===== src/rtl/leaf_nic.sv =====
// leaf_nic: synchronous network interface for one leaf port of the 8-leaf
// asynchronous router tree.
//   TX: local requests are buffered in a FIFO, packed as {dest[2:0], payload[7:0]}
//       and driven into the tree with a 4-phase bundled-data handshake.
//   RX: packets from the tree are accepted with the same handshake. Packets
//       addressed to this leaf go to the RX FIFO; others are discarded and
//       flagged on the sticky misroute output.
// The tree-side control inputs (out_ack, in_req) are asynchronous and pass
// through SYNC_STAGES-deep synchronisers before use.
// Optional build macro LEAF_NIC_STATS_EN adds saturating tx_count/rx_count outputs.
module leaf_nic #(
    parameter int unsigned NODE_ID     = 0,
    parameter int unsigned FIFO_DEPTH  = 4,
    parameter int unsigned SYNC_STAGES = 2
) (
    input  logic        clk,
    input  logic        rst_n,
    input  logic        tx_valid,
    output logic        tx_ready,
    input  logic [2:0]  tx_dest,
    input  logic [7:0]  tx_payload,
    output logic        rx_valid,
    input  logic        rx_ready,
    output logic [7:0]  rx_payload,
    output logic [10:0] out_data,
    output logic        out_req,
    input  logic        out_ack,
    input  logic [10:0] in_data,
    input  logic        in_req,
    output logic        in_ack,
`ifdef LEAF_NIC_STATS_EN
    output logic [15:0] tx_count,
    output logic [15:0] rx_count,
`endif
    output logic        misroute
);

    localparam int unsigned AW        = $clog2(FIFO_DEPTH);
    localparam logic [2:0]  NODE_ADDR = 3'(NODE_ID);
    localparam logic [AW:0] PTR_ONE   = (AW+1)'(1);

    typedef enum logic [1:0] {
        T_IDLE,
        T_SETUP,
        T_REQ,
        T_REL
    } tx_state_e;

    typedef enum logic {
        R_IDLE,
        R_ACK
    } rx_state_e;

    // ------------------------------------------------------------------
    // Synchronisers for the asynchronous handshake inputs
    // ------------------------------------------------------------------
    logic [SYNC_STAGES-1:0] ack_sync_q;
    logic [SYNC_STAGES-1:0] req_sync_q;
    logic                   ack_s;
    logic                   req_s;

    // Shift the raw tree-side ack/req through the synchroniser chains.
    always_ff @(posedge clk or negedge rst_n) begin
        if (!rst_n) begin
            ack_sync_q <= '0;
            req_sync_q <= '0;
        end else begin
            ack_sync_q <= {ack_sync_q[SYNC_STAGES-2:0], out_ack};
            req_sync_q <= {req_sync_q[SYNC_STAGES-2:0], in_req};
        end
    end

    assign ack_s = ack_sync_q[SYNC_STAGES-1];
    assign req_s = req_sync_q[SYNC_STAGES-1];

    // ------------------------------------------------------------------
    // TX FIFO (pointers carry one extra wrap bit to tell full from empty)
    // ------------------------------------------------------------------
    logic [10:0] tx_mem_q [FIFO_DEPTH];
    logic [AW:0] tx_wr_q;
    logic [AW:0] tx_rd_q;
    logic        tx_empty;
    logic        tx_full;
    logic        tx_push;
    logic        tx_pop;

    assign tx_empty = (tx_wr_q == tx_rd_q);
    assign tx_full  = (tx_wr_q[AW] != tx_rd_q[AW]) &&
                      (tx_wr_q[AW-1:0] == tx_rd_q[AW-1:0]);
    assign tx_ready = !tx_full;
    assign tx_push  = tx_valid && !tx_full;

    // Store the packed packet word at the write pointer.
    always_ff @(posedge clk) begin
        if (tx_push) begin
            tx_mem_q[tx_wr_q[AW-1:0]] <= {tx_dest, tx_payload};
        end
    end

    // Advance TX FIFO pointers on push and on pop by the TX FSM.
    always_ff @(posedge clk or negedge rst_n) begin
        if (!rst_n) begin
            tx_wr_q <= '0;
            tx_rd_q <= '0;
        end else begin
            if (tx_push) begin
                tx_wr_q <= tx_wr_q + PTR_ONE;
            end
            if (tx_pop) begin
                tx_rd_q <= tx_rd_q + PTR_ONE;
            end
        end
    end

    // ------------------------------------------------------------------
    // TX handshake FSM
    // ------------------------------------------------------------------
    tx_state_e   tx_state_q;
    tx_state_e   tx_state_d;
    logic [10:0] out_data_q;
    logic [10:0] out_data_d;
    logic        out_req_q;
    logic        out_req_d;

    // TX state, output packet register and request line.
    always_ff @(posedge clk or negedge rst_n) begin
        if (!rst_n) begin
            tx_state_q <= T_IDLE;
            out_data_q <= '0;
            out_req_q  <= 1'b0;
        end else begin
            tx_state_q <= tx_state_d;
            out_data_q <= out_data_d;
            out_req_q  <= out_req_d;
        end
    end

    // TX next state: load a packet, let it settle one cycle, then run the
    // 4-phase cycle. out_data only changes in T_IDLE, so it is stable for
    // the whole time out_req or ack_s is high.
    always_comb begin
        tx_state_d = tx_state_q;
        out_data_d = out_data_q;
        out_req_d  = out_req_q;
        tx_pop     = 1'b0;
        case (tx_state_q)
            T_IDLE: begin
                if (!tx_empty) begin
                    tx_pop     = 1'b1;
                    out_data_d = tx_mem_q[tx_rd_q[AW-1:0]];
                    tx_state_d = T_SETUP;
                end
            end
            T_SETUP: begin
                out_req_d  = 1'b1;
                tx_state_d = T_REQ;
            end
            T_REQ: begin
                if (ack_s) begin
                    out_req_d  = 1'b0;
                    tx_state_d = T_REL;
                end
            end
            T_REL: begin
                if (!ack_s) begin
                    tx_state_d = T_IDLE;
                end
            end
            default: begin
                out_req_d  = 1'b0;
                tx_state_d = T_IDLE;
            end
        endcase
    end

    assign out_data = out_data_q;
    assign out_req  = out_req_q;

    // ------------------------------------------------------------------
    // RX FIFO
    // ------------------------------------------------------------------
    logic [7:0]  rx_mem_q [FIFO_DEPTH];
    logic [AW:0] rx_wr_q;
    logic [AW:0] rx_rd_q;
    logic        rx_empty;
    logic        rx_full;
    logic        rx_capture;
    logic        rx_push;
    logic        rx_pop;
    logic        dest_match;

    assign rx_empty   = (rx_wr_q == rx_rd_q);
    assign rx_full    = (rx_wr_q[AW] != rx_rd_q[AW]) &&
                        (rx_wr_q[AW-1:0] == rx_rd_q[AW-1:0]);
    assign dest_match = (in_data[10:8] == NODE_ADDR);
    assign rx_push    = rx_capture && dest_match;
    assign rx_pop     = !rx_empty && rx_ready;
    assign rx_valid   = !rx_empty;
    assign rx_payload = rx_empty ? 8'h00 : rx_mem_q[rx_rd_q[AW-1:0]];

    // Store the payload of an accepted packet. in_data is bundled with
    // in_req and has been stable for the whole synchroniser delay.
    always_ff @(posedge clk) begin
        if (rx_push) begin
            rx_mem_q[rx_wr_q[AW-1:0]] <= in_data[7:0];
        end
    end

    // Advance RX FIFO pointers on accepted push and on local pop.
    always_ff @(posedge clk or negedge rst_n) begin
        if (!rst_n) begin
            rx_wr_q <= '0;
            rx_rd_q <= '0;
        end else begin
            if (rx_push) begin
                rx_wr_q <= rx_wr_q + PTR_ONE;
            end
            if (rx_pop) begin
                rx_rd_q <= rx_rd_q + PTR_ONE;
            end
        end
    end

    // ------------------------------------------------------------------
    // RX handshake FSM
    // ------------------------------------------------------------------
    rx_state_e rx_state_q;
    rx_state_e rx_state_d;
    logic      in_ack_q;
    logic      in_ack_d;
    logic      misroute_q;
    logic      misroute_d;

    // RX state, acknowledge line and sticky misroute flag.
    always_ff @(posedge clk or negedge rst_n) begin
        if (!rst_n) begin
            rx_state_q <= R_IDLE;
            in_ack_q   <= 1'b0;
            misroute_q <= 1'b0;
        end else begin
            rx_state_q <= rx_state_d;
            in_ack_q   <= in_ack_d;
            misroute_q <= misroute_d;
        end
    end

    // RX next state: capture once per request phase, and only while a
    // FIFO slot is free so a full FIFO back-pressures the tree by
    // withholding the acknowledge.
    always_comb begin
        rx_state_d = rx_state_q;
        in_ack_d   = in_ack_q;
        misroute_d = misroute_q;
        rx_capture = 1'b0;
        case (rx_state_q)
            R_IDLE: begin
                if (req_s && !rx_full) begin
                    rx_capture = 1'b1;
                    in_ack_d   = 1'b1;
                    rx_state_d = R_ACK;
                    if (!dest_match) begin
                        misroute_d = 1'b1;
                    end
                end
            end
            R_ACK: begin
                if (!req_s) begin
                    in_ack_d   = 1'b0;
                    rx_state_d = R_IDLE;
                end
            end
            default: begin
                in_ack_d   = 1'b0;
                rx_state_d = R_IDLE;
            end
        endcase
    end

    assign in_ack   = in_ack_q;
    assign misroute = misroute_q;

`ifdef LEAF_NIC_STATS_EN
    // ------------------------------------------------------------------
    // Traffic statistics
    // ------------------------------------------------------------------
    logic [15:0] tx_count_q;
    logic [15:0] rx_count_q;

    function automatic logic [15:0] sat_inc(input logic [15:0] v);
        return (v == 16'hFFFF) ? v : v + 16'd1;
    endfunction

    // Count completed request phases on TX and accepted payloads on RX.
    always_ff @(posedge clk or negedge rst_n) begin
        if (!rst_n) begin
            tx_count_q <= '0;
            rx_count_q <= '0;
        end else begin
            if ((tx_state_q == T_REQ) && ack_s) begin
                tx_count_q <= sat_inc(tx_count_q);
            end
            if (rx_push) begin
                rx_count_q <= sat_inc(rx_count_q);
            end
        end
    end

    assign tx_count = tx_count_q;
    assign rx_count = rx_count_q;
`endif

endmodule


===== config.mk =====
export PLATFORM = asap7
export DESIGN_NAME = leaf_nic
export DESIGN_NICKNAME = d
export VERILOG_FILES = /design/src/rtl/leaf_nic.sv
export SDC_FILE = /design/constraint.sdc
export NUM_CORES = 1
export LEC_CHECK = 0
export ABC_CLOCK_PERIOD_IN_PS = 720
export BUFFER_PORTS_ARGS = -buffer_cell BUFx2_ASAP7_75t_R
export CORE_UTILIZATION = 40
export CORNER = TC
export CTS_CLUSTER_SIZE = 28
export DETAILED_ROUTE_END_ITERATION = 7
export PLACE_DENSITY = 0.65
export SYNTH_ARGS = -nofsm -noshare
export SYNTH_HDL_FRONTEND = slang
export SYNTH_SLANG_ARGS = --single-unit

===== constraint.sdc =====
# times in ps, capacitances in fF
create_clock -name clk -period 720 [get_ports clk]
set_input_delay 144 -clock clk [delete_from_list [all_inputs] [get_ports clk]]
set_output_delay 144 -clock clk [all_outputs]
set_load 0.5 [all_outputs]

===== asap7_excerpts/config.mk =====
# Excerpt of asap7/config.mk
# A value set with ?= is a default, which the design's own settings replace.
export DONT_USE_CELLS          = *x1p*_ASAP7* *xp*_ASAP7*
export DONT_USE_CELLS          += SDF* ICG*
export IO_PLACER_H             ?= M4
export IO_PLACER_V             ?= M5
export PLACE_DENSITY ?= 0.60
export MIN_ROUTING_LAYER       ?= M2
export MIN_CLK_ROUTING_LAYER   ?= M4
export MAX_ROUTING_LAYER       ?= M7

===== asap7_excerpts/tech.lef =====
# Excerpt of asap7/lef/asap7_tech_1x_201209.lef
LAYER M1
  TYPE ROUTING ;
  DIRECTION VERTICAL ;
  PITCH 0.036 ;
  WIDTH 0.018 ;
END M1
LAYER M2
  TYPE ROUTING ;
  DIRECTION HORIZONTAL ;
  WIDTH 0.018 ;
  PITCH 0.045 0.036 ;
END M2
LAYER M3
  TYPE ROUTING ;
  DIRECTION VERTICAL ;
  PITCH 0.036 ;
  WIDTH 0.018 ;
END M3
LAYER M4
  TYPE ROUTING ;
  DIRECTION HORIZONTAL ;
  PITCH 0.048 ;
  WIDTH 0.024 ;
END M4
LAYER M5
  TYPE ROUTING ;
  DIRECTION VERTICAL ;
  PITCH 0.048 ;
  WIDTH 0.024 ;
END M5
LAYER M6
  TYPE ROUTING ;
  DIRECTION HORIZONTAL ;
  PITCH 0.064 ;
  WIDTH 0.032 ;
END M6
LAYER M7
  TYPE ROUTING ;
  DIRECTION VERTICAL ;
  PITCH 0.064 ;
  WIDTH 0.032 ;
  TYPE ROUTING ;
  DIRECTION VERTICAL ;
END M7
# Excerpt of asap7/lef/asap7sc7p5t_28_R_1x_220121a.lef
SITE asap7sc7p5t
  CLASS CORE ;
  SIZE 0.054 BY 0.270 ;
END asap7sc7p5t

===== asap7_excerpts/setRC.tcl =====
# Excerpt of asap7/setRC.tcl
# kohm/um and fF/um, for estimates until the routed wires are extracted.
set_layer_rc -layer M2 -resistance 4.62311E-02 -capacitance 1.84542E-01
set_layer_rc -layer M3 -resistance 3.63251E-02 -capacitance 1.53955E-01
set_layer_rc -layer M4 -resistance 2.03083E-02 -capacitance 1.89434E-01
set_layer_rc -layer M5 -resistance 1.93005E-02 -capacitance 1.71593E-01
set_layer_rc -layer M6 -resistance 1.18619E-02 -capacitance 1.76146E-01
set_layer_rc -layer M7 -resistance 1.25311E-02 -capacitance 1.47030E-01
set_wire_rc -signal -resistance 3.23151E-02 -capacitance 1.73323E-01
set_wire_rc -clock -resistance 5.13971E-02 -capacitance 1.44549E-01

===== asap7_excerpts/cells.lib =====
/* Parts of the Liberty data used for synthesis and timing (excerpt, values as in the source).
   Cells: for some kinds of gate, the type with the most total area after synthesis of run 1. It
   also covers part of the worst setup path after synthesis of run 1. Delay tables are given for
   some arcs of that path, cut to the rows and columns near its slews and loads. Of an arc's
   conditions, only those that set its delay on the path are kept. The other tables are samples, cut
   to their first index points. Units and nominal conditions, the same in each file, are given once.
   Everything else is left out. */
/* asap7/lib/NLDM/asap7sc7p5t_INVBUF_RVT_TT_nldm_220122.lib.gz */
library (asap7sc7p5t_INVBUF_RVT_TT_nldm_211120) {
  delay_model : table_lookup;
  capacitive_load_unit (1,ff);
  leakage_power_unit : "1pW";
  time_unit : "1ps";
  voltage_unit : "1V";
  nom_temperature : 25;
  nom_voltage : 0.7;
  operating_conditions (PVT_0P7V_25C) {
    process : 1;
    temperature : 25;
    voltage : 0.7;
  }
  lu_table_template (delay_template_7x7_x1) {
    variable_1 : input_net_transition;
    variable_2 : total_output_net_capacitance;
  }
  cell (BUFx2_ASAP7_75t_R) {
    area : 0.0729;
    pin (Y) {
      direction : output;
      function : "A";
      timing () {
        related_pin : "A";
        timing_sense : positive_unate;
        timing_type : combinational;
        cell_fall (delay_template_7x7_x1) {
          index_1 ("10, 20");
          index_2 ("2.88, 5.76, 11.52");
          values ( \
            "23.2247, 28.4881, 38.1668", \
            "26.8191, 32.0155, 41.7962" \
          );
        }
      }
    }
    pin (A) {
      direction : input;
      capacitance : 0.534279;
      rise_capacitance : 0.534279;
      fall_capacitance : 0.53423;
    }
  }
  cell (INVx1_ASAP7_75t_R) {
    area : 0.04374;
    leakage_power () {
      value : 51.1588;
    }
    pin (Y) {
      direction : output;
      function : "!A";
    }
    pin (A) {
      direction : input;
      capacitance : 0.619928;
      rise_capacitance : 0.619928;
      fall_capacitance : 0.619647;
    }
  }
}
/* asap7/lib/NLDM/asap7sc7p5t_OA_RVT_TT_nldm_211120.lib.gz */
library (asap7sc7p5t_OA_RVT_TT_nldm_211120) {
  lu_table_template (delay_template_7x7_x1) {
    variable_1 : input_net_transition;
    variable_2 : total_output_net_capacitance;
  }
  cell (OA21x2_ASAP7_75t_R) {
    area : 0.10206;
    leakage_power () {
      value : 177.822;
    }
    pin (Y) {
      direction : output;
      function : "(A1 * B) + (A2 * B)";
      timing () {
        related_pin : "B";
        timing_sense : positive_unate;
        timing_type : combinational;
        when : "(A1 * !A2)";
        cell_fall (delay_template_7x7_x1) {
          index_1 ("10, 20, 40");
          index_2 ("1.44, 2.88");
          values ( \
            "18.7101, 21.695", \
            "22.3075, 25.2924", \
            "28.3945, 31.4929" \
          );
        }
      }
    }
    pin (A1) {
      direction : input;
      capacitance : 0.554684;
      rise_capacitance : 0.547145;
      fall_capacitance : 0.554684;
    }
    pin (A2) {
      direction : input;
      capacitance : 0.584891;
      rise_capacitance : 0.583924;
      fall_capacitance : 0.584891;
    }
    pin (B) {
      direction : input;
      capacitance : 0.572654;
      rise_capacitance : 0.572654;
      fall_capacitance : 0.565111;
    }
  }
}
/* asap7/lib/NLDM/asap7sc7p5t_SEQ_RVT_TT_nldm_220123.lib */
library (asap7sc7p5t_SEQ_RVT_TT_nldm_220123) {
  lu_table_template (delay_template_7x7) {
    variable_1 : input_net_transition;
    variable_2 : total_output_net_capacitance;
  }
  power_lut_template (passive_power_template_7x1) {
    variable_1 : input_transition_time;
  }
  cell (DFFASRHQNx1_ASAP7_75t_R) {
    area : 0.37908;
    pin (QN) {
      direction : output;
      function : "IQN";
      timing () {
        related_pin : "CLK";
        timing_sense : non_unate;
        timing_type : rising_edge;
        cell_fall (delay_template_7x7) {
          index_1 ("5, 10");
          index_2 ("1.44, 2.88, 5.76, 11.52");
          values ( \
            "58.133, 67.2161, 80.6453, 102.26", \
            "59.8579, 68.9454, 82.3745, 103.994" \
          );
        }
      }
    }
    pin (CLK) {
      direction : input;
      capacitance : 0.462899;
      rise_capacitance : 0.462899;
      fall_capacitance : 0.461096;
    }
    pin (D) {
      direction : input;
      capacitance : 0.561679;
      rise_capacitance : 0.561679;
      fall_capacitance : 0.558755;
    }
    pin (RESETN) {
      direction : input;
      capacitance : 0.73979;
      rise_capacitance : 0.73979;
      fall_capacitance : 0.737324;
    }
    pin (SETN) {
      direction : input;
      capacitance : 1.07945;
      rise_capacitance : 1.07724;
      fall_capacitance : 1.07945;
    }
    ff (IQN,IQNN) {
      clear : "!SETN";
      clocked_on : "CLK";
      next_state : "!D";
      preset : "!RESETN";
    }
  }
  cell (DFFHQNx1_ASAP7_75t_R) {
    area : 0.2916;
    leakage_power () {
      value : 229.737;
    }
    pin (QN) {
      direction : output;
      function : "IQN";
    }
    pin (CLK) {
      direction : input;
      capacitance : 0.474736;
      rise_capacitance : 0.474467;
      fall_capacitance : 0.474736;
      internal_power () {
        when : "(!D * !QN)";
        fall_power (passive_power_template_7x1) {
          index_1 ("5, 10, 20");
          values ( \
            "0.573837, 0.570405, 0.564506" \
          );
        }
      }
    }
    pin (D) {
      direction : input;
      capacitance : 0.558822;
      rise_capacitance : 0.558822;
      fall_capacitance : 0.555706;
    }
    ff (IQN,IQNN) {
      clocked_on : "CLK";
      next_state : "!D";
    }
  }
}
/* asap7/lib/NLDM/asap7sc7p5t_SIMPLE_RVT_TT_nldm_211120.lib.gz */
library (asap7sc7p5t_SIMPLE_RVT_TT_nldm_211120) {
  lu_table_template (delay_template_7x7_x1) {
    variable_1 : input_net_transition;
    variable_2 : total_output_net_capacitance;
  }
  cell (NAND2x1_ASAP7_75t_R) {
    area : 0.08748;
    leakage_power () {
      value : 91.2355;
    }
    pin (Y) {
      direction : output;
      function : "(!A) + (!B)";
    }
    pin (A) {
      direction : input;
      capacitance : 0.990183;
      rise_capacitance : 0.990183;
      fall_capacitance : 0.953971;
    }
    pin (B) {
      direction : input;
      capacitance : 0.990331;
      rise_capacitance : 0.988843;
      fall_capacitance : 0.990331;
    }
  }
  cell (OR3x1_ASAP7_75t_R) {
    area : 0.08748;
    pin (Y) {
      direction : output;
      function : "(A) + (B) + (C)";
      timing () {
        related_pin : "C";
        timing_sense : positive_unate;
        timing_type : combinational;
        cell_fall (delay_template_7x7_x1) {
          index_1 ("10, 20, 40");
          index_2 ("1.44, 2.88");
          values ( \
            "32.6708, 38.621", \
            "34.7543, 40.6799", \
            "38.4776, 44.4442" \
          );
        }
      }
    }
    pin (A) {
      direction : input;
      capacitance : 0.591509;
      rise_capacitance : 0.591509;
      fall_capacitance : 0.589412;
    }
    pin (B) {
      direction : input;
      capacitance : 0.553062;
      rise_capacitance : 0.541743;
      fall_capacitance : 0.553062;
    }
    pin (C) {
      direction : input;
      capacitance : 0.553348;
      rise_capacitance : 0.540973;
      fall_capacitance : 0.553348;
    }
  }
  cell (OR4x1_ASAP7_75t_R) {
    area : 0.10206;
    leakage_power () {
      value : 88.8269;
    }
    pin (Y) {
      direction : output;
      function : "(A) + (B) + (C) + (D)";
    }
    pin (A) {
      direction : input;
      capacitance : 0.596175;
      rise_capacitance : 0.596175;
      fall_capacitance : 0.592498;
    }
    pin (B) {
      direction : input;
      capacitance : 0.551855;
      rise_capacitance : 0.541074;
      fall_capacitance : 0.551855;
    }
    pin (C) {
      direction : input;
      capacitance : 0.547777;
      rise_capacitance : 0.537029;
      fall_capacitance : 0.547777;
    }
    pin (D) {
      direction : input;
      capacitance : 0.567232;
      rise_capacitance : 0.554792;
      fall_capacitance : 0.567232;
    }
  }
  cell (XOR2x2_ASAP7_75t_R) {
    area : 0.16038;
    pin (Y) {
      direction : output;
      function : "(A * !B) + (!A * B)";
      timing () {
        related_pin : "A";
        timing_sense : positive_unate;
        timing_type : combinational;
        when : "!B";
        cell_fall (delay_template_7x7_x1) {
          index_1 ("40, 80, 160");
          index_2 ("1.44, 2.88");
          values ( \
            "37.2892, 40.904", \
            "47.2866, 51.0769", \
            "60.94, 65.0795" \
          );
        }
      }
    }
    pin (A) {
      direction : input;
      capacitance : 0.920837;
      rise_capacitance : 0.839147;
      fall_capacitance : 0.920837;
    }
    pin (B) {
      direction : input;
      capacitance : 0.972031;
      rise_capacitance : 0.972031;
      fall_capacitance : 0.964337;
    }
  }
}

* After elaboration in Yosys (flattened, before gate mapping)
Memory sizes are Yosys's and may differ from the RTL's. A register that Yosys moved wholly into a read port is not among the register bits.
Cells that the tools add are included.
** Word-level totals
- Word-level logic and storage cells :: 72
- Memories :: 2
- Input port bits :: 28
- Bits in writable memories :: 76
- Register bits after elaboration :: 22
- Output and inout port bits :: 24
** Memory list
- tx_mem_q :: words 4, width 11, rd ports 1, clocked after Yosys merged registers in 1, wr ports 1, RTL line 79 : logic [10:0] tx_mem_q [FIFO_DEPTH];
- rx_mem_q :: words 4, width 8, rd ports 1, clocked after Yosys merged registers in 0, wr ports 1, RTL line 182 : logic [7:0] rx_mem_q [FIFO_DEPTH];
** Cells by class
- Bitwise operators :: 3
- Reduce and logical (&&, ||, !) cells :: 18
- $add $sub $neg :: 4
- Muxes and demuxes :: 20
- Equality and inequality tests :: 14
** Operators by type and width (count)
- 3-bit by 1-bit adder with 3-bit output, second input constant :: 4
- 1-bit two-way mux :: 12
- 2-bit inequality test, second input constant :: 5
- 8-bit two-way mux :: 1
- 2-bit one-hot mux with 4 select lines :: 1
- 3-bit equality test :: 2
- 1-bit logical AND :: 6
- 2-bit two-way mux :: 3
- 1-bit one-hot mux with 2 select lines :: 3
- 2-bit AND reduction :: 3
- 3-bit AND reduction :: 2
- 2-bit equality test :: 2
- 2-bit equality test, second input constant :: 2
- 1-bit zero test :: 4
- 3-bit zero test :: 1
- 1-bit NOT :: 3
- 2-bit by 1-bit equality test with 1-bit output, second input constant :: 1
- 2-bit zero test :: 1
- 1-bit inequality test :: 2
- 2-bit nonzero test :: 1

* Longest topological paths before layout
Gate-level depths: netlist of run 1.
- Depth after elaboration :: 9
- Gate-level depth with buffers :: 7
- Depth with buffers taken out :: 4

* Worst setup path before layout of run 1
Ideal clock, no wire load.
- Path kind :: reg2out
- From :: register rx_rd_q[0]
- To :: output port rx_payload[0]
- Slack :: 371.9 ps
- Stages on the path, launching flop included :: 5
- Required time :: 576.0 ps
- Buffers on the path :: 1
- Arrival time :: 204.1 ps
- Cells stage by stage :: DFFASRHQNx1 XOR2x2 OR3x1 BUFx2 OA21x2
** Between the ends
- Word-level cells in the longest chain between the ends :: 2
- Elaborated cells between the ends (all ways) :: 3
- Those cells by class :: eq/ne: 1; mux: 1; memory: 1
** Ends and longest elaborated chain
- start: declaration :: RTL line 184 : logic [AW:0] rx_rd_q;
- start signal: assignment :: RTL line 219 : rx_rd_q <= rx_rd_q + PTR_ONE;
- memory read 4 x 8 bit / 3-bit equality test (equally long branches)
- 8-bit two-way mux (*) :: RTL line 199 : assign rx_payload = rx_empty ? 8'h00 : rx_mem_q[rx_rd_q[AW-1:0]];
- end: declaration :: RTL line 24 : output logic [7:0] rx_payload,
Every way passes the cells marked *; elsewhere a longest branch is shown, timed or not.

* Worst setup path in the final report of run 1
- From :: register tx_wr_q[0]
- To :: output port tx_ready
** Between the ends
- Word-level cells in the longest chain between the ends :: 3
** Ends and longest elaborated chain
- start: declaration :: RTL line 80 : logic [AW:0] tx_wr_q;
- start signal: assignment :: RTL line 107 : tx_wr_q <= tx_wr_q + PTR_ONE;
- 2-bit equality test :: RTL line 89 : (tx_wr_q[AW-1:0] == tx_rd_q[AW-1:0]);
- 1-bit logical AND :: RTL line 88 : assign tx_full = (tx_wr_q[AW] != tx_rd_q[AW]) &&
- 1-bit zero test :: RTL line 90 : assign tx_ready = !tx_full;
- end: declaration :: RTL line 19 : output logic tx_ready,
No other way between the ends.

* Cells and area after synthesis of run 1, for the excerpt's cell types
** Cells by type
- DFFHQNx1 :: count 76, total area 22.162 µm²
- DFFASRHQNx1 :: count 33, total area 12.510 µm²
- OA21x2 :: count 75, total area 7.654 µm²
- NAND2x1 :: count 52, total area 4.549 µm²
- INVx1 :: count 77, total area 3.368 µm²
- OR4x1 :: count 33, total area 3.368 µm²
- OR3x1 :: count 23, total area 2.012 µm²
- BUFx2 :: count 26, total area 1.895 µm²
- XOR2x2 :: count 6, total area 0.962 µm²
- other types (25) :: count 147, total area 17.890 µm²
- all cells :: count 548, total area 76.370 µm²

* Worst setup path after synthesis of run 1, arc by arc
Ideal clock, no wire load.
** Launch
- Path kind :: reg2out
- Launch clock arrival :: 0.0 ps
** Arc by arc
- DFFASRHQNx1 :: timing arc CLK -> QN, edge in and out rise -> fall, input slew 0.0 ps, fanout 10, load capacitance 4.71 fF, cell delay 74.0 ps, output arrival 74.0 ps
- XOR2x2 :: timing arc A -> Y, edge in and out fall -> fall, input slew 49.8 ps, fanout 3, load capacitance 2.34 fF, cell delay 42.0 ps, output arrival 116.0 ps
- OR3x1 :: timing arc C -> Y, edge in and out fall -> fall, input slew 15.7 ps, fanout 3, load capacitance 1.63 fF, cell delay 34.6 ps, output arrival 150.7 ps
- BUFx2 :: timing arc A -> Y, edge in and out fall -> fall, input slew 18.0 ps, fanout 10, load capacitance 5.98 fF, cell delay 31.7 ps, output arrival 182.4 ps
- OA21x2 :: timing arc B -> Y, edge in and out fall -> fall, input slew 24.4 ps, fanout 1, load capacitance 0.50 fF, cell delay 21.7 ps, output arrival 204.1 ps
** End of the path
- Arrival time :: 204.1 ps
- Required time :: 576.0 ps
- Slack :: 371.9 ps

==> results of run 1 <==
logic make-up (layout without fill, tap and decap cells):
kind of cell	after synthesis	in the layout	synth area share, %
AO/OA/AOI/OAI	170	170	24.00
XOR/XNOR	17	17	3.608
buffers and inverters	117	147	9.679
flip-flops	109	109	45.40
other	1	33	0.05727
AND/OR/NAND/NOR	134	134	17.26
cell usage in the layout (no fill, tap or decap), types with 2 or more instances in the layout:
master,count
AO21x1_ASAP7_75t_R,27
INVx1_ASAP7_75t_R,77
OA21x2_ASAP7_75t_R,75
DFFHQNx1_ASAP7_75t_R,76
OR3x1_ASAP7_75t_R,23
AND2x4_ASAP7_75t_R,3
AND5x1_ASAP7_75t_R,4
NOR3x1_ASAP7_75t_R,4
OA211x2_ASAP7_75t_R,38
NAND2x1_ASAP7_75t_R,52
XNOR2x2_ASAP7_75t_R,9
AND3x1_ASAP7_75t_R,4
BUFx4_ASAP7_75t_R,9
NOR2x1_ASAP7_75t_R,3
OR4x1_ASAP7_75t_R,33
TIEHIx1_ASAP7_75t_R,33
DFFASRHQNx1_ASAP7_75t_R,33
XNOR2x1_ASAP7_75t_R,2
XOR2x2_ASAP7_75t_R,6
BUFx2_ASAP7_75t_R,52
AOI21x1_ASAP7_75t_R,25
AO31x2_ASAP7_75t_R,3
BUFx3_ASAP7_75t_R,3
AND4x1_ASAP7_75t_R,2
power breakdown:
group          internal [uW]  switching (uW)
Combinational            236             209
Clock                   32.4            65.7
Sequential               320            67.6
metal layers:
| layer | GRT usage, % | share of wire, % | vias to the layer above | routed length [um] |
|---|---|---|---|---|
| M7 | 0 | 0 | - | 0 |
| M6 | 0 | 0 | 0 | 0 |
| M5 | 1.669 | 2.5 | 0 | 34 |
| M4 | 1.972 | 8.2 | 37 | 113 |
| M3 | 13.70 | 49 | 235 | 674 |
| M2 | 16.18 | 41 | 2816 | 561 |
| M1 | - | - | 1936 | - |
critical path: stages, from the launching register on:
cell and delay (ps):
DFFASRHQNx1_ASAP7_75t_R 160, XNOR2x1_ASAP7_75t_R 61, AND3x1_ASAP7_75t_R 38, INVx1_ASAP7_75t_R 9, BUFx2_ASAP7_75t_R 18
cell type report:
cell class	instances	area share [%]
Tap cell	100	3.515
Clock buffer	11	1.336
Sequential cell	109	41.79
Tie cell	33	1.740
Multi-Input combinational cell	321	41.30
Clock inverter	5	1.459
Timing Repair Buffer	54	4.798
Inverter	77	4.060
how the worst min path moves through the flow:
stage	start	endpoint	slack (ps)	cells after the start
2_1_floorplan	ack_sync_q[0]	ack_sync_q[1]	47	1
3_3_place_gp	ack_sync_q[0]	ack_sync_q[1]	48	1
3_5_place_dp	ack_sync_q[0]	ack_sync_q[1]	48	1
4_1_cts	req_sync_q[0]	req_sync_q[1]	46	1
5_1_grt	ack_sync_q[0]	ack_sync_q[1]	47	1
6_report	req_sync_q[0]	req_sync_q[1]	46	1
state kept, by name (all words and copies together) (netlist names):
| name | cells |
|---|---|
| tx_mem_q | 44 |
| rx_mem_q | 32 |
| out_data | 11 |
| rx_rd_q | 3 |
| rx_wr_q | 3 |
| tx_rd_q | 3 |
| tx_wr_q | 3 |
| ack_sync_q | 2 |
| req_sync_q | 2 |
| tx_state_q | 2 |
| in_ack | 1 |
| misroute | 1 |
| out_req | 1 |
| rx_state_q | 1 |
stage by stage:
step / util, % / instances / instance area [um2]
after floorplan: - / 580 / 77.77
after global placement: 43.38 / 694 / 80.64
after detailed placement: 43.38 / 694 / 80.64
after CTS: 44.63 / 710 / 82.96
after global routing: 44.63 / 710 / 82.96
final: 44.63 / 710 / 82.96
==> impl_summary.log, run 1 <==
[metrics] number of gates resized after cts: 0
[metrics] largest net degree at the start of global routing: between 40 and 50
[metrics] minimum period implied by the final worst setup slack: approximately 500 ps
[metrics] count of standard-cell rows: 50
[metrics] kind of end point of the critical path: output pin
[metrics] number of setup buffers added after CTS: 0
[metrics] number of sinks on the clock net: 109
[metrics] Pre-Repair DR Iteration Count: 3
[metrics] worst-margin pin slew: 228.3 ps
[metrics] post-synthesis cell type count: 34
[metrics] count of pins over their slew limit: 0
[metrics] Post-Place Setup Slack: approximately 290 ps
[metrics] total negative slack: 0 ps
[metrics] x dimension of the die: roughly 16 um
[metrics] leftover overflow at the end of global routing: 0
[metrics] Placeable Area: 185.9 um2
[metrics] hold slack: 45.82 ps
[metrics] launching element of the worst setup path: tx_wr_q[0]
[metrics] Max-Slew Margin vs Limit: between 20% and 30%
[metrics] post-route worst setup slack: 220.2 ps
[metrics] post-DR vias/cell: 7.076
[metrics] area fraction of the dominant cell type after synthesis: 29.02%
[metrics] overall power of the completed layout: 929.9 uW
[metrics] Vert. Die Dim: 15.82 um
[metrics] RSZ-0062 raised after global routing: no
[metrics] remaining antenna violation count: 0
[metrics] top post-synthesis cells by area: DFFHQNx1_ASAP7_75t_R, DFFASRHQNx1_ASAP7_75t_R, OA21x2_ASAP7_75t_R
[metrics] synthesized netlist cell count: 548
[metrics] status: complete, no violations
[metrics] total of fill cells in the finished design: 903
[metrics] number of global-route vias before repair: ~4,600
[metrics] register bit total from synthesis: approximately 110
[metrics] launch point of the worst reg-to-reg path: tx_wr_q[0]
[metrics] via count: about 5,000
[metrics] Num CTS Buffers: 9
[metrics] count of synthesis-stage warnings from yosys: 1
[metrics] die area: between 200 and 300 um2
[metrics] H-tree depth: 3
[metrics] CTS Hold Buffers Added: 0
[metrics] Starting DRT DRC Count: 154
[metrics] Total Routed Length: around 1.4 mm
[metrics] critical setup path kind: reg -> out
[metrics] Initial Utilization: 41.08%
[metrics] buffer depth of the longest clock path: 2
[metrics] data arrival at the endpoint of the critical path: 356 ps
[metrics] multi-input gate area in the final layout: ~34 um2
[metrics] dominant register cell in the synthesized netlist: DFFHQNx1_ASAP7_75t_R
[metrics] fmax: 2001 MHz
[metrics] leak pwr: 0.06047 uW
[metrics] top cells by count, synth: INVx1_ASAP7_75t_R, DFFHQNx1_ASAP7_75t_R, OA21x2_ASAP7_75t_R
[metrics] GRT Overall Usage: 6.881%
[metrics] endpoint of the worst setup timing path: tx_ready
[metrics] classification of the worst-slack hold path: reg -> reg
[metrics] post-synth top area cell: DFFHQNx1_ASAP7_75t_R
[metrics] crit start category: flip-flop
[metrics] share of layout cells above drive strength 1: between 30% and 40%
[metrics] endpoint of the worst register-to-register path: tx_mem_q[2][0]
[metrics] part of the cycle the worst path needs: 69.41%
[metrics] VDD IR-drop max: 2.579 mV
[metrics] ant diodes: 0
[metrics] Boundary Pins: between 50 and 60
[metrics] global placement routability congestion: 0.5496
[metrics] Clock transition at path regs: 33 ps
[metrics] buffer cell driving the clock tree root: BUFx4_ASAP7_75t_R
[metrics] wire length of the first global-routing pass: between 2 and 2.5 mm
[metrics] depth of the worst register-to-register path: 4
[metrics] share of synthesized area occupied by flip-flops and latches: 45.40%
[metrics] detailed-placement wirelength estimate: 997.1 um
[metrics] number of DRC violations after detailed routing: 0
[metrics] Worst Clk Skew: 7.030 ps
[metrics] Hold Violations, Final: 0
[metrics] Pwr per Cell Area: 11,210 nW/um2
[metrics] largest driver fanout on the critical path: 28
[metrics] post-detailed-route wirelength per cell: 1.949 um
[metrics] CTS tree: built
[metrics] number of buffers added on ports: 51
[metrics] flop-to-flop setup slack: 275 ps
[metrics] Max Cap Violations: 0
[metrics] final layout net count: ~630
[metrics] share of flip-flops with an asynchronous set or reset: between 30% and 40%
[metrics] source-to-sink clock delay at the later pin of the worst-skew pair: 71 ps
[metrics] required time worst endpoint: approximately 580 ps
[metrics] Area growth, synth to finish: 8.629%
[metrics] most numerous cell in the Yosys netlist: INVx1_ASAP7_75t_R
[metrics] post-synthesis average cell area: 0.1394 um2
[metrics] total setup violations reported at the end of the flow: 0
[metrics] area used by sequential logic in the layout: 34.67 um2
[metrics] netlist area before placement: 76.37 um2
(Power assumes the default switching activity.)
==> run 2: changes to the inputs <==
--- a/config.mk
+++ b/config.mk
@@ -5,7 +5,7 @@
 export SDC_FILE = /design/constraint.sdc
 export NUM_CORES = 1
 export LEC_CHECK = 0
-export ABC_CLOCK_PERIOD_IN_PS = 720
+export ABC_CLOCK_PERIOD_IN_PS = 470
 export BUFFER_PORTS_ARGS = -buffer_cell BUFx2_ASAP7_75t_R
 export CORE_UTILIZATION = 40
 export CORNER = TC
==> constraint.sdc (replaced) <==
# times in ps, capacitances in fF
create_clock -name clk -period 470 [get_ports clk]
set_input_delay 94 -clock clk [delete_from_list [all_inputs] [get_ports clk]]
set_output_delay 94 -clock clk [all_outputs]
set_load 0.5 [all_outputs]
==> impl_summary.log, run 2 (synthesis gave the netlist of run 1 again) <==
[metrics] total negative slack: 0 ps (unchanged)
[metrics] Worst Hold Path Cells: 1 (unchanged)
[metrics] Worst Clk Skew: 6.019 ps (-1.011 ps)
[metrics] total of fill cells in the finished design: 895 (-0.89%)
[metrics] status: complete, no violations
[metrics] H-tree depth: 3 (unchanged)
[metrics] DP Cell Count: 698 (+0.58%)
[metrics] Num CTS Buffers: 9 (unchanged)
[metrics] total setup violations reported at the end of the flow: 0 (unchanged)
[metrics] slowest cell on the critical path: DFFASRHQNx1_ASAP7_75t_R
[metrics] post-detailed-route wirelength per cell: 1.913 um (-1.9%)
[metrics] post-DR vias/cell: 6.874 (-2.9%)
[metrics] number of gates resized after cts: 0 (unchanged)
[metrics] hold slack: 23.15 ps (-22.67 ps)
[metrics] detailed-placement wirelength estimate: 987.3 um (-0.98%)
[metrics] GRT Overall Usage: 6.810% (-0.071 points)
[metrics] Placeable Area: 185.9 um2 (unchanged)
[metrics] kind of end point of the critical path: output pin
[metrics] die area: 250.2 um2 (unchanged)
[metrics] flop-to-flop setup slack: 132 ps (-143 ps)
[metrics] classification of the worst-slack hold path: in -> reg
[metrics] share of layout cells above drive strength 1: 34.69% (+0.43 points)
[metrics] largest driver fanout on the critical path: 12 (-57%)
[metrics] number of buffers added on ports: 51 (unchanged)
[metrics] part of the cycle the worst path needs: 86.13%
[metrics] leak pwr: 0.06073 uW (+0.42%)
[metrics] count of standard-cell rows: 50 (unchanged)
[metrics] terminating pin of the worst hold path: req_sync_q[0]
[metrics] number of setup buffers added after CTS: 0 (unchanged)
[metrics] worst-margin pin slew: 151.4 ps (-76.99 ps)
[metrics] number of flip-flops under the largest register name: 44 (unchanged)
[metrics] Total Routed Length: 1.366 mm (-1.3%)
[metrics] count of pins over their slew limit: 0 (unchanged)
[metrics] CTS tree: built
[metrics] wire length of the first global-routing pass: 2.204 mm (-1.3%)
[metrics] Hold Violations, Final: 0 (unchanged)
[metrics] leftover overflow at the end of global routing: 0 (unchanged)
[metrics] RSZ-0062 raised after global routing: no
[metrics] Initial Utilization: 41.08% (unchanged)
[metrics] endpoint of the worst register-to-register path: rx_mem_q[0][5]
[metrics] critical path buffer and inverter count: 1 (-1)
[metrics] Area growth, synth to finish: 8.744%
[metrics] final layout net count: 637 (+0.63%)
[metrics] hold path startpoint: in_req
[metrics] CTS Hold Buffers Added: 0 (unchanged)
[metrics] Core Util, Final: 44.67% (+0.047 points)
[metrics] most common library cell in the layout ignoring fill and taps: INVx1_ASAP7_75t_R
[metrics] required time worst endpoint: 376 ps (-200 ps)
[metrics] most frequent cells in the layout: INVx1_ASAP7_75t_R, DFFHQNx1_ASAP7_75t_R, OA21x2_ASAP7_75t_R
[metrics] cell chain of the critical path: XOR2x2 -> OR3x1 -> OA21x2 -> BUFx2
[metrics] VDD IR-drop max: 3.516 mV (+36%)
[metrics] data arrival at the endpoint of the critical path: 311 ps (-45 ps)
[metrics] Pwr per Cell Area: 17,120 nW/um2 (+53%)
[metrics] Crit path largest cell delay: 89 ps (-71 ps)
[metrics] global placement routability congestion: 0.5479 (-0.31%)
[metrics] post-place instance area: 80.99 um2 (+0.43%)
[metrics] buffer depth of the longest clock path: 2 (unchanged)
[metrics] source-to-sink clock delay at the later pin of the worst-skew pair: 69 ps (-2 ps)
[metrics] number of DRC violations after detailed routing: 0 (unchanged)
[metrics] Pre-Repair DR Iteration Count: 4 (+1)
[metrics] ant diodes: 0 (unchanged)
[metrics] Max Cap Violations: 0 (unchanged)
[metrics] critical setup path kind: reg -> out
[metrics] number of sinks on the clock net: 109 (unchanged)
[metrics] post-route cell area: 83.05 um2 (+0.11%)
[metrics] crit start category: flip-flop
[metrics] buffer cell driving the clock tree root: BUFx4_ASAP7_75t_R
[metrics] minimum period implied by the final worst setup slack: 404.8 ps
[metrics] x dimension of the die: 15.82 um (unchanged)
[metrics] launch point of the worst reg-to-reg path: rx_rd_q[0]
[metrics] Clock transition at path regs: 32 ps (about the same)
[metrics] Max-Slew Margin vs Limit: 52.70% (+24 points)
[metrics] remaining antenna violation count: 0 (unchanged)
[metrics] Starting DRT DRC Count: 115 (-25%)
[metrics] Vert. Die Dim: 15.82 um (unchanged)
[metrics] fmax: 2470 MHz
[metrics] largest net degree at the start of global routing: 48 (-2.0%)
[metrics] via count: 4,908 (-2.3%)
[metrics] Boundary Pins: 52 (unchanged)
[metrics] depth of the worst register-to-register path: 5 (+1)
[metrics] number of global-route vias before repair: 4,585 (+0.13%)
[metrics] category of cells accounting for the largest share of critical-path delay: flip-flops
[metrics] final non-filler cell total: 714 (+0.56%)
## run 2: cell count changes in the layout (fill, tap and decap cells not counted)
cell and delta:
INVx3_ASAP7_75t_R +1, BUFx3_ASAP7_75t_R +4, INVx5_ASAP7_75t_R +1, CKINVDCx8_ASAP7_75t_R -1, INVx6_ASAP7_75t_R -1
## run 2: worst max path at each step
| stage | start | cells after the start | to |
|---|---|---|---|
| after floorplan | rx_rd_q[0] | 4 | rx_payload[0] |
| after global placement | rx_rd_q[0] | 5 | rx_mem_q[0][5] |
| after detailed placement | rx_rd_q[0] | 5 | rx_mem_q[0][5] |
| after CTS | rx_rd_q[0] | 4 | rx_payload[5] |
| after global routing | rx_rd_q[0] | 4 | rx_payload[3] |
| final | rx_rd_q[0] | 4 | rx_payload[5] |
## run 2: report_power, final
part	switching (uW)	internal, uW	total, uW
Sequential	78.2	490	568
Combinational	345	365	709
Clock	96.5	48.0	145
Total	519	903	1420
## run 2: routing by layer
metal | GRT usage [%] | vias up | wire length (um)
M4 | 1.956 | 37 | 115
M7 | 0 | - | 0
M1 | - | 1945 | -
M5 | 1.768 | 0 | 34
M2 | 15.98 | 2689 | 557
M3 | 13.49 | 237 | 659
M6 | 0 | 0 | 0
## run 2: layout make-up
class,count,area [um2],area share [%]
repair buffers,58,4.330,5.214
clock buffers,11,1.108,1.334
flip-flops and latches,109,34.67,41.75
inverters,77,3.368,4.055
tie cells,33,1.443,1.738
multi-input cells,321,34.26,41.26
well taps,100,2.916,3.511
clock inverters,5,0.9477,1.141
## run 2: per-stage QoR
step / worst slack [ps] / total power [uW]
2_1_floorplan: 171.9 / 1229
3_3_place_gp: 143.0 / 1285
3_5_place_dp: 137.2 / 1293
4_1_cts: 61.48 / 1430
5_1_grt: 50.16 / 1481
6_report: 65.21 / 1422
==> run 3: changes to the inputs <==
--- a/config.mk
+++ b/config.mk
@@ -11,7 +11,7 @@
 export CORNER = TC
 export CTS_CLUSTER_SIZE = 28
 export DETAILED_ROUTE_END_ITERATION = 7
-export PLACE_DENSITY = 0.65
+export PLACE_DENSITY = 0.6
 export SYNTH_ARGS = -nofsm -noshare
 export SYNTH_HDL_FRONTEND = slang
 export SYNTH_SLANG_ARGS = --single-unit
==> impl_summary.log, run 3 (synthesis gave the netlist of run 1 again) <==
[metrics] status: complete, no violations
[metrics] most common library cell in the layout ignoring fill and taps: INVx1_ASAP7_75t_R
[metrics] Num CTS Buffers: 9 (unchanged)
[metrics] global placement routability congestion: 0.5604 (+2.3%)
[metrics] crit start category: flip-flop
[metrics] minimum period implied by the final worst setup slack: 405.5 ps (+0.7544 ps)
[metrics] RSZ-0062 raised after global routing: no
[metrics] detailed-placement wirelength estimate: 979.4 um (-0.80%)
[metrics] final layout net count: 637 (unchanged)
[metrics] post-route worst setup slack: 64.46 ps (-0.7544 ps)
[metrics] buffer cell driving the clock tree root: BUFx4_ASAP7_75t_R
[metrics] data arrival at the endpoint of the critical path: 312 ps (about the same)
[metrics] fraction of M3 tracks used by global routing: 14.27% (+0.78 points)
[metrics] Hold Violations, Final: 0 (unchanged)
[metrics] x dimension of the die: 15.82 um (unchanged)
[metrics] total setup violations reported at the end of the flow: 0 (unchanged)
[metrics] total negative slack: 0 ps (unchanged)
[metrics] worst-margin pin slew: 158.0 ps (+6.638 ps)
[metrics] number of gates resized after cts: 0 (unchanged)
[metrics] post-DR vias/cell: 6.839 (-0.51%)
[metrics] leftover overflow at the end of global routing: 0 (unchanged)
[metrics] Total Routed Length: 1.411 mm (+3.3%)
[metrics] ant diodes: 0 (unchanged)
[metrics] Clock transition at path regs: 31 ps (about the same)
[metrics] Placeable Area: 185.9 um2 (unchanged)
[metrics] remaining antenna violation count: 0 (unchanged)
[metrics] number of flip-flops under the largest register name: 44 (unchanged)
[metrics] CTS tree: built
[metrics] post-detailed-route wirelength per cell: 1.976 um (+3.3%)
[metrics] Pwr per Cell Area: 17,350 nW/um2 (+1.3%)
[metrics] Core Util, Final: 44.72% (+0.047 points)
[metrics] critical setup path kind: reg -> out
[metrics] H-tree depth: 3 (unchanged)
[metrics] Boundary Pins: 52 (unchanged)
[metrics] number of setup buffers added after CTS: 0 (unchanged)
[metrics] VDD IR-drop max: 3.553 mV (+1.1%)
[metrics] buffer depth of the longest clock path: 2 (unchanged)
[metrics] classification of the worst-slack hold path: in -> reg
[metrics] number of sinks on the clock net: 109 (unchanged)
[metrics] via count: 4,883 (-0.51%)
[metrics] number of global-route vias before repair: 4,573 (-0.26%)
[metrics] M4 track demand over resource in global routing: 2.544% (+0.59 points)
[metrics] Max-Slew Margin vs Limit: 50.63% (-2.1 points)
[metrics] Vert. Die Dim: 15.82 um (unchanged)
[metrics] part of the cycle the worst path needs: 86.29% (+0.16 points)
[metrics] GRT Overall Usage: 7.140% (+0.33 points)
[metrics] kind of end point of the critical path: output pin
[metrics] most frequent cells in the layout: INVx1_ASAP7_75t_R, DFFHQNx1_ASAP7_75t_R, OA21x2_ASAP7_75t_R
[metrics] M2 GRT Util: 16.27% (+0.28 points)
[metrics] Max Cap Violations: 0 (unchanged)
[metrics] Area growth, synth to finish: 8.858%
[metrics] count of standard-cell rows: 50 (unchanged)
[metrics] count of pins over their slew limit: 0 (unchanged)
[metrics] Initial Utilization: 41.08% (unchanged)
[metrics] die area: 250.2 um2 (unchanged)
[metrics] source-to-sink clock delay at the later pin of the worst-skew pair: 69 ps (about the same)
[metrics] required time worst endpoint: 376 ps (about the same)
[metrics] most crowded layer after global routing: M2
[metrics] CTS Hold Buffers Added: 0 (unchanged)
[metrics] Starting DRT DRC Count: 101 (-12%)
[metrics] leak pwr: 0.06128 uW (+0.90%)
[metrics] Post-Place Setup Slack: 137.8 ps (+0.5060 ps)
[metrics] fmax: 2466 MHz (-0.19%)
[metrics] wire length of the first global-routing pass: 2.277 mm (+3.3%)
[metrics] number of buffers added on ports: 51 (unchanged)
[metrics] largest driver fanout on the critical path: 12 (unchanged)
[metrics] largest net degree at the start of global routing: 48 (unchanged)
[metrics] number of DRC violations after detailed routing: 0 (unchanged)
[metrics] Pre-Repair DR Iteration Count: 4 (unchanged)
[metrics] share of layout cells above drive strength 1: 34.69% (unchanged)
[metrics] Worst Clk Skew: 5.652 ps (-0.3669 ps)
run 3: cell count changes in the layout (fill, tap and decap cells not counted), sizes merged:
cell     delta
CKINVDC     -1
INV         +1
run 3: through the flow:
stage               power [uW]  area (um2)  cells  hold slack (ps)
floorplan                 1229       77.77    580            46.63
global placement          1287       80.99    698            47.49
detailed placement        1295       80.99    698            47.72
CTS                       1449       83.14    714            19.92
global route              1501       83.14    714            15.52
finish                    1442       83.14    714            21.82
run 3: cell type report:
type,count,area [um2]
clock buffer,11,1.473
clock inverter,5,0.6707
multi-input combinational,321,34.26
sequential,109,34.67
tap,100,2.916
fill,963,102.8
timing repair buffer,58,4.330
tie,33,1.443
inverter,77,3.368
run 3: per-layer routing:
layer  wire [um]  vias to the layer above
M3           698                      207
M6             0                        0
M1             -                     1943
M5            37                        0
M2           566                     2686
M4           109                       47
M7             0                        -
run 3: worst max-delay path: stages (launching register included):
cell,delay [ps]
DFFASRHQNx1_ASAP7_75t_R,89
XOR2x2_ASAP7_75t_R,45
OR3x1_ASAP7_75t_R,58
OA21x2_ASAP7_75t_R,32
BUFx2_ASAP7_75t_R,18
run 3: report_power, final:
group | total [uW] | internal, uW | switching [uW]
Sequential | 567 | 490 | 77.0
Combinational | 713 | 365 | 349
Clock | 162 | 65.9 | 96.3
run 3: final timing paths:
path / startpoint / end / slack, ps / cells past startpoint
min in group asynchronous: rst_n / rx_wr_q[2] / 45 / 1
setup / recovery: rx_rd_q[0] / rx_payload[3] / 64 / 4
hold reg to reg: req_sync_q[0] / req_sync_q[1] / 43 / 1
setup reg to reg: rx_rd_q[0] / rx_mem_q[1][5] / 153 / 5
max in group asynchronous: rst_n / out_data[0] / 386 / 1
hold / removal: out_ack / ack_sync_q[0] / 22 / 1
